### src/rtl/up_count_pkg.sv
// up_count_pkg: FSM states, default width and terminal-value reset constant for up_count.
package up_count_pkg;
  typedef enum logic [1:0] {IDLE, RUN, DONE} state_t;
  localparam int DEF_WIDTH = 6;
  localparam logic [31:0] LIM_RST = '1;
endpackage

### src/rtl/up_count.sv
// up_count: loadable-terminal up counter 0..LIM with cascade carry.
// Define UPCOUNT_ONESHOT_EN to hold at LIM (state DONE) instead of wrapping.
module up_count
  import up_count_pkg::*;
#(
  parameter int WIDTH = DEF_WIDTH
) (
  input  logic             CLK,
  input  logic             RSTn,
  input  logic             LDn,
  input  logic             E,
  input  logic [WIDTH-1:0] PD,
  output logic [WIDTH-1:0] QT,
  output logic             RCO,
  output logic             CO,
  output logic             BUSY
);
  state_t state_q, state_d;
  logic [WIDTH-1:0] sq_q, sq_d, lim_q, lim_d;
  logic at_lim;
  assign at_lim = sq_q == lim_q;
  always_comb begin
    sq_d = sq_q;
    lim_d = lim_q;
    state_d = state_q;
    if (!LDn) begin
      lim_d = PD;
      sq_d = '0;
      state_d = RUN;
    end else if (state_q == RUN && E) begin
`ifdef UPCOUNT_ONESHOT_EN
      state_d = at_lim ? DONE : RUN;
      sq_d = at_lim ? sq_q : sq_q + 1'b1;
`else
      sq_d = at_lim ? '0 : sq_q + 1'b1;
`endif
    end
  end
  always_ff @(posedge CLK or negedge RSTn) begin
    if (!RSTn) begin
      sq_q <= '0;
      lim_q <= LIM_RST[WIDTH-1:0];
      state_q <= IDLE;
    end else begin
      sq_q <= sq_d;
      lim_q <= lim_d;
      state_q <= state_d;
    end
  end
  assign QT = sq_q;
  assign RCO = at_lim && state_q != IDLE;
  assign CO = RCO && E && state_q == RUN;
  assign BUSY = state_q == RUN;
endmodule

### config.mk
export PLATFORM = ihp-sg13g2
export DESIGN_NAME = up_count
export DESIGN_NICKNAME = d
export VERILOG_FILES = /design/src/rtl/up_count_pkg.sv /design/src/rtl/up_count.sv
export SDC_FILE = /design/constraint.sdc
export NUM_CORES = 1
export LEC_CHECK = 0
export CAP_MARGIN = 20
export CORE_AREA = 18 18 81 84
export CTS_CLUSTER_SIZE = 5
export DETAILED_ROUTE_END_ITERATION = 10
export DIE_AREA = 0 0 99 102
export DONT_BUFFER_PORTS = 1
export SYNTH_ARGS = -nofsm -noshare
export SYNTH_HDL_FRONTEND = slang
export SYNTH_SLANG_ARGS = --single-unit
### constraint.sdc
create_clock -name CLK -period 1.97 [get_ports CLK]
set_input_delay 0.2955 -clock CLK [delete_from_list [all_inputs] [get_ports CLK]]
set_output_delay 0.2955 -clock CLK [all_outputs]
set_load 0.02 [all_outputs]
==> results of run 1 <==
## cells in the mapped netlist
cell type  count  share of area, %
mux2_1         6               9.5
a21o_1         1               1.1
o21ai_1        1              0.79
dfrbpq_1      13                55
nand2_1        1              0.63
a21oi_1        2               1.6
buf_4          1               1.3
nand4_1        4               3.8
xor2_1         8                10
nand3_1        3               2.4
xnor2_1        3               3.8
inv_1          8               3.8
nor2_1         8               5.1
nand2b_1       1              0.79
## path summary, 6_finish.rpt
check | start | end
worst max register to register | QT[0] | QT[4]
worst min register to register | lim_q[4] | lim_q[4]
worst min-delay path | LDn | state_q[0]
worst max-delay path | QT[0] | RCO
min in group asynchronous | RSTn | QT[3]
max in group asynchronous | RSTn | lim_q[2]
## area by class of cell
class / count / area share, %
sequential: 13 / 54.6
multi-input combinational: 38 / 38.9
inverter: 8 / 3.73
clock buffer: 3 / 2.33
clock inverter: 1 / 0.467
## metal layers
metal	wire length [µm]	global-route usage, %
Metal2	899	7.19
Metal3	826	4.20
Metal4	19	0
Metal5	0	0
## cells by family after synthesis
family / Yosys count
AOI/OAI and AO/OA: 4
xor gates and xnor gates: 11
buffers and inverters: 9
DFF: 13
muxes: 6
and+or+nand+nor: 17
## cell usage in the layout (no fill, tap or decap)
cell type	netlist	layout
a21oi_1	2	2
nand2b_1	1	1
nand2_1	1	1
nand4_1	4	4
xnor2_1	3	3
mux2_1	6	6
inv_1	8	9
a21o_1	1	1
nand3_1	3	3
nor2_1	8	8
xor2_1	8	8
buf_2	0	3
o21ai_1	1	1
dfrbpq_1	13	13
## metrics by stage
stage | hold slack [ps] | instances
finish | 181 | 63
global route | 164 | 63
CTS | 183 | 63
detailed placement | 321 | 59
global placement | 324 | 59
floorplan | 309 | 60
## state kept, by name, summed over array words and instances, names as in the netlist
signal,count
state_q,1
QT,6
lim_q,6
## critical path: stages, from the launching register on
cell and delay, ps:
dfrbpq_1 320, xor2_1 150, nand4_1 210, nor2_1 240
## where the power goes
part	switching, W	internal [W]
combinational	0.0000106	0.0000178
clock	0.0000541	0.0000322
sequential	0.0000121	0.000367
==> results.txt, run 1 <==
----------------------------------------------------
[STA]
  Number of max-fanout violations in the final report ... 0
  Skew final ... 1.83 ps
  Number of max-slew violations in the final report ... 0
  RSZ-0062 raised after global routing ... false
  Maximum frequency from static timing analysis ... 717 MHz
  Actual transition at the worst max-transition pin ... 278 ps
  Total negative slack for setup checks ... 0 ps
  Number of failing hold endpoints at the final stage ... 0
  Final Worst Setup Slack ... 575 ps
  Portion of the clock cycle consumed by the worst path in the final layout ... 70.8%
  Worst slew margin relative to its limit ... 88.9%
  Setup violation total in the final timing report ... 0
  Minimum period implied by the final worst setup slack ... 1390 ps

[Global routing]
  First-pass GRT wire length ... 2.89 mm
  Global route total overflow ... 0
  Via count of the first global-routing pass ... 429
  Global-route usage over all layers ... 2.77%
  Pin count of the biggest net entering global routing ... 14
  Number of antenna violations at the first check in global routing ... 0

[Synth]
  Post-synthesis compound-gate area fraction ... 3.48%
  Mean instance size in the synthesized netlist ... 19.1 µm²
  Mux contribution to synthesized area ... 9.48%
  Register bit total from synthesis ... 13
  Warnings from Yosys ... 1
  Portion of the post-synthesis area used by sequential elements ... 55.5%
  Synth unique cells ... 14
  Syn Nets ... 70
  Fraction of synthesized cell area in xor and xnor cells ... 13.9%
  Cell count after synthesis ... 60
  Dominant combinational cell family by area after synthesis ... XOR/XNOR gates
  Total standard cell area after synthesis ... 1150 µm²
  Synthesized-area fraction occupied by and/or/nand/nor cells ... 12.6%

[Floorplan]
  Initial standard-cell utilization of the core ... 28.6%
  Row cnt ... 17
  Tap cell count ... 0
  Area of the die ... 10100 µm²
  Die height ... 102 µm
  I/O Pins ... 19
  Width of the die ... 99 µm
  Core region area ... 4010 µm²

[Clock network]
  Clock transition at the register clock pins on the worst setup and hold paths after CTS ... 70 ps
  Number of buffers inserted to repair setup after CTS ... 0
  Post-CTS Hold Buffers ... 0
  Root Buffer ... buf_2
  Number of clock buffers inserted by TritonCTS ... 3
  CTS HTree Levels ... 1
  Buffers from clock root to sink, at most ... 2
  Worst-Skew Late Latency ... 180 ps
  Count of cells resized by post-cts repair ... 0
  Number of clock sinks ... 13
  TritonCTS clock tree ... built

[Detailed routing]
  Routed via count ... 383
  Antenna Nets Post-Route ... 0
  Average vias per placed instance ... 6.08
  Number of DRC violations after detailed-routing iteration 0 ... 53
  Routed WL ... 1.75 mm
  DRC violations left ... 0
  First-pass detailed-route iteration total ... 4
  Detailed-route wire length per cell ... 27.7 µm

[Layout]
  Growth of design area from synthesis to finish ... 1.58%
  Multi-input gate area ... 454 µm²
  Antenna cell count ... 0
  End-of-flow core utilization ... 29.1%
  Ratio of cells with drive above 1 in the final layout ... 4.76%
  Sequential Area ... 637 µm²
  Number of nets in the finished design ... 74
  Layout Cell Area excl Fill ... 1170 µm²
  # fillers ... 273

[Placement]
  Pre-CTS worst setup slack ... 776 ps
  Post-Place Cell Area ... 1130 µm²
  Final GP Congestion ... 0.477
  Number of I/O port buffers ... 0
  Placed wire-length estimate ... 1.41 mm

[Power]
  LEAKAGE ... 180 nW
  Peak supply drop ... 2.41 mV
  Power Dens Cells ... 423 nW/µm²
  Overall Power ... 0.000493 W

[Setup path]
  Req. time, crit path ... 1670 ps
  R2R setup slack ... 780 ps
  Type of the worst setup path ... reg2out
  Cells on worst reg2reg path ... 4
  Startpoint types ... register
  CP Data Arrival Time ... 1100 ps
  Worst-path fanout max ... 6
  Category of the worst setup path capture point ... output port

[Hold path]
  Worst Hold Depth ... 1
  Hold/Removal Path Class ... in2reg

[Status]
  Outcome ... complete, no violations

[Run]
  Reported max-cap violation count ... 0

----------------------------------------------------
(Power assumes the default switching activity.)
==> run 2, diff against run 1 <==
- clock period: 1.97 -> 1.44 ns (I/O delays scaled with it)
==> results.txt, run 2 (synthesis gave the netlist of run 1 again) <==
----------------------------------------------------
[Setup path]
  Category of the worst setup path capture point ... output port
  Master of the slowest instance on the critical path ... dfrbpq_1
  CP Data Arrival Time ... 1070 ps
  Startpoint types ... register
  Worst path max stage delay ... 320 ps
  Type of the worst setup path ... reg2out
  Worst-path fanout max ... 6
  Worst path top cell family by delay ... simple AND/OR/NAND/NOR gates
  Req. time, crit path ... 1220 ps
  Buffers & Inverters on Critical Path ... 0
  Ordered list of cells on the worst path ... xor2_1, nand4_1, nor2_1

[Floorplan]
  Area of the die ... 10100 µm²
  Row cnt ... 17
  Width of the die ... 99 µm
  Tap cell count ... 0
  Core region area ... 4010 µm²
  Die height ... 102 µm
  Initial standard-cell utilization of the core ... 28.6%
  I/O Pins ... 19

[STA]
  Number of failing hold endpoints at the final stage ... 0
  Total negative slack for setup checks ... 0 ps
  Skew final ... 2.50 ps
  Setup violation total in the final timing report ... 0
  RSZ-0062 raised after global routing ... false
  Final Worst Setup Slack ... 157 ps
  Maximum frequency from static timing analysis ... 779 MHz
  Number of max-slew violations in the final report ... 0
  Hold slack ... 122 ps
  Minimum period implied by the final worst setup slack ... 1280 ps
  Worst slew margin relative to its limit ... 88.7%
  Portion of the clock cycle consumed by the worst path in the final layout ... 89.1%
  Actual transition at the worst max-transition pin ... 284 ps
  Number of max-fanout violations in the final report ... 0

[Clock network]
  Number of clock buffers inserted by TritonCTS ... 3
  Post-CTS Hold Buffers ... 0
  Count of cells resized by post-cts repair ... 0
  Number of buffers inserted to repair setup after CTS ... 0
  Buffers from clock root to sink, at most ... 2
  Worst-Skew Late Latency ... 160 ps
  Number of clock sinks ... 13
  Root Buffer ... buf_2
  CTS HTree Levels ... 1
  TritonCTS clock tree ... built
  Clock transition at the register clock pins on the worst setup and hold paths after CTS ... 70 ps

[Placement]
  Pre-CTS worst setup slack ... 305 ps
  Final GP Congestion ... 0.478
  Number of I/O port buffers ... 0
  Post-Place Cell Area ... 1130 µm²

[Detailed routing]
  DRC violations left ... 0
  First-pass detailed-route iteration total ... 4
  Wl on Metal2 ... 924 µm
  Uppermost metal layer occupied by signal nets ... Metal4
  Metal4 Wirelength ... 7 µm
  Routed WL ... 1.76 mm
  Antenna Nets Post-Route ... 0
  Number of DRC violations after detailed-routing iteration 0 ... 23
  Routed via count ... 396
  Detailed-route wire length per cell ... 28.0 µm
  Wire length on Metal3 ... 830 µm
  Average vias per placed instance ... 6.29

[Layout]
  Ratio of cells with drive above 1 in the final layout ... 4.76%
  Number of nets in the finished design ... 74
  Antenna cell count ... 0
  Growth of design area from synthesis to finish ... 1.58%
  Layout Cell Area excl Fill ... 1170 µm²
  Most common library cell in the layout ignoring fill and taps ... dfrbpq_1
  # fillers ... 278
  Most frequent cells in the layout ... dfrbpq_1 (13), inv_1 (9), xor2_1 (8), nor2_1 (8), mux2_1 (6)

[Global routing]
  Number of antenna violations at the first check in global routing ... 0
  Global-route usage over all layers ... 2.70%
  Via count of the first global-routing pass ... 395
  Global route total overflow ... 0
  Pin count of the biggest net entering global routing ... 14
  First-pass GRT wire length ... 2.76 mm

[Power]
  LEAKAGE ... 180 nW
  Power Dens Cells ... 571 nW/µm²
  Peak supply drop ... 2.84 mV

[Run]
  Reported max-cap violation count ... 0

[Hold path]
  Hold/Removal Path Class ... in2reg

[Status]
  Outcome ... complete, no violations

----------------------------------------------------
==> run 2: final timing paths <==
kind	slack, ps	cells after the start	to	startpoint
worst max-delay path	160	3	RCO	QT[0]
worst min-delay path	120	1	state_q[0]	LDn
worst max register to register	280	4	QT[2]	QT[0]
worst min register to register	340	1	lim_q[3]	lim_q[3]
max in group asynchronous	1280	0	state_q[0]	RSTn
min in group asynchronous	140	0	QT[4]	RSTn
==> run 2: layout make-up <==
| class | count | area (µm²) | area share (%) |
|---|---|---|---|
| sequential | 13 | 637 | 54.6 |
| multi-input combinational | 38 | 454 | 38.9 |
| inverter | 8 | 43.5 | 3.73 |
| clock buffer | 3 | 27.2 | 2.33 |
| clock inverter | 1 | 5.44 | 0.467 |
==> run 2: per-layer routing <==
layer | GRT usage [%] | up-vias
Metal1 | - | 212
Metal2 | 6.35 | 180
Metal3 | 4.61 | 4
Metal4 | 0 | 0
Metal5 | 0 | -
==> run 2: metrics by stage <==
step | std cells | total power (W) | util, %
4_1_cts | 63 | 0.000673 | 29.1
3_3_place_gp | 59 | 0.000566 | 28.3
3_5_place_dp | 59 | 0.000567 | 28.3
6_report | 63 | 0.000667 | 29.1
5_1_grt | 63 | 0.000696 | 29.1
2_1_floorplan | 60 | 0.000562 | -
==> run 2: report_power, final <==
| group | switching, W | internal [W] | total [W] |
|---|---|---|---|
| Combinational | 0.0000147 | 0.0000243 | 0.0000391 |
| Sequential | 0.0000167 | 0.000502 | 0.000519 |
| Clock | 0.0000645 | 0.0000438 | 0.000108 |
==> run 3, diff against run 2 <==
- clock period: 1.44 -> 1.55 ns (I/O delays scaled with it)
==> results.txt, run 3 (synthesis gave the netlist of run 1 again) <==
----------------------------------------------------
[Status]
  Outcome ... complete, no violations

[Global routing]
  Global route total overflow ... 0
  Number of antenna violations at the first check in global routing ... 0
  Via count of the first global-routing pass ... 379
  Most used routing layer in global routing ... Metal2
  Pin count of the biggest net entering global routing ... 14
  Metal2 GRT Util ... 6.06%
  First-pass GRT wire length ... 2.64 mm
  Metal4 demand-to-capacity share in global routing ... 0%
  Global routing Metal3 resource utilization ... 4.50%
  Global-route usage over all layers ... 2.61%

[Power]
  Cell internal pwr ... 0.000530 W
  Net Sw Power ... 0.0000898 W
  Overall Power ... 0.000620 W
  Clock network fraction of design power ... 16.4%
  Sequential Power Share ... 77.8%
  Peak supply drop ... 2.71 mV
  Power Dens Cells ... 531 nW/µm²
  LEAKAGE ... 180 nW
  Sw frac ... 14.5%
  Part of the total power dissipated in combinational logic ... 5.8%

[STA]
  Minimum period implied by the final worst setup slack ... 1300 ps
  Actual transition at the worst max-transition pin ... 272 ps
  Setup violation total in the final timing report ... 0
  Skew final ... 1.29 ps
  Number of max-slew violations in the final report ... 0
  Number of failing hold endpoints at the final stage ... 0
  RSZ-0062 raised after global routing ... false
  Number of max-fanout violations in the final report ... 0
  Total negative slack for setup checks ... 0 ps
  Maximum frequency from static timing analysis ... 767 MHz
  Portion of the clock cycle consumed by the worst path in the final layout ... 84.1%
  Worst slew margin relative to its limit ... 89.2%
  Hold slack ... 134 ps

[Setup path]
  Cells on worst reg2reg path ... 4
  Category of the worst setup path capture point ... output port
  Req. time, crit path ... 1320 ps
  Startpoint types ... register
  CP Data Arrival Time ... 1070 ps
  Type of the worst setup path ... reg2out
  Worst-path fanout max ... 6

[Placement]
  Final GP Congestion ... 0.479
  Placed wire-length estimate ... 1.44 mm
  Number of I/O port buffers ... 0
  Inst Count DP ... 59

[Layout]
  Number of nets in the finished design ... 74
  # fillers ... 274
  Ratio of cells with drive above 1 in the final layout ... 4.76%
  Most common library cell in the layout ignoring fill and taps ... dfrbpq_1
  Most frequent cells in the layout ... dfrbpq_1 (13), inv_1 (9), xor2_1 (8), nor2_1 (8), mux2_1 (6)
  Growth of design area from synthesis to finish ... 1.58%
  Antenna cell count ... 0
  Final cell count without fillers ... 63

[Floorplan]
  Width of the die ... 99 µm
  Row cnt ... 17
  Initial standard-cell utilization of the core ... 28.6%
  Core region area ... 4010 µm²
  Area of the die ... 10100 µm²
  I/O Pins ... 19
  Tap cell count ... 0
  Die height ... 102 µm

[Detailed routing]
  First-pass detailed-route iteration total ... 4
  Detailed-route wire length per cell ... 27.0 µm
  Routed via count ... 376
  Antenna Nets Post-Route ... 0
  Average vias per placed instance ... 5.97
  DRC violations left ... 0
  Number of DRC violations after detailed-routing iteration 0 ... 32
  Routed WL ... 1.70 mm

[Clock network]
  CTS HTree Levels ... 1
  Buffers from clock root to sink, at most ... 2
  Number of buffers inserted to repair setup after CTS ... 0
  Number of clock sinks ... 13
  Post-CTS Hold Buffers ... 0
  Clock transition at the register clock pins on the worst setup and hold paths after CTS ... 70 ps
  Count of cells resized by post-cts repair ... 0
  Number of clock buffers inserted by TritonCTS ... 3
  Root Buffer ... buf_2
  Worst-Skew Late Latency ... 170 ps
  TritonCTS clock tree ... built

[Hold path]
  Hold/Removal Path Class ... in2reg
  Worst Hold Depth ... 1

[Run]
  Reported max-cap violation count ... 0

----------------------------------------------------
## run 3: cell counts in the layout (fill, tap and decap cells not counted)
No cell type changed its count.
## run 3: worst paths after layout
path	end	from	slack (ps)
worst min register to register	lim_q[4]	lim_q[4]	340
max in group asynchronous	QT[1]	RSTn	1370
worst max-delay path	CO	QT[0]	250
min in group asynchronous	lim_q[5]	RSTn	160
worst max register to register	QT[1]	QT[0]	390
worst min-delay path	state_q[0]	LDn	130
## run 3: worst max-delay path: stages (launching register included)
cell and delay (ps):
dfrbpq_1 320, xor2_1 150, nand4_1 180, nor2_1 250
## run 3: power by group through the flow
stage / logic [W] / registers, W / clock network (W)
floorplan: 0.0000355 / 0.000487 / 0
global placement: 0.0000351 / 0.000491 / 0
detailed placement: 0.0000358 / 0.000491 / 0
CTS: 0.0000359 / 0.000483 / 0.000106
global route: 0.0000399 / 0.000483 / 0.000125
finish: 0.0000358 / 0.000482 / 0.000102
## run 3: through the flow
| stage | utilization, % | worst slack [ps] | instance area [µm²] |
|---|---|---|---|
| CTS | 29.1 | 231 | 1170 |
| global route | 29.1 | 118 | 1170 |
| detailed placement | 28.3 | 398 | 1130 |
| floorplan | - | 565 | 1150 |
| global placement | 28.3 | 455 | 1130 |
| finish | 29.1 | 246 | 1170 |
## run 3: final cells by class
class / count / area [µm²] / area share (%)
Clock buffer: 3 / 27.2 / 2.33
Inverter: 8 / 43.5 / 3.73
Clock inverter: 1 / 5.44 / 0.467
Multi-Input combinational cell: 38 / 454 / 38.9
Sequential cell: 13 / 637 / 54.6
## run 3: metal layers
layer	vias to the layer above	wire length (µm)
Metal4	0	34
Metal3	4	816
Metal5	-	0
Metal1	211	-
Metal2	161	849
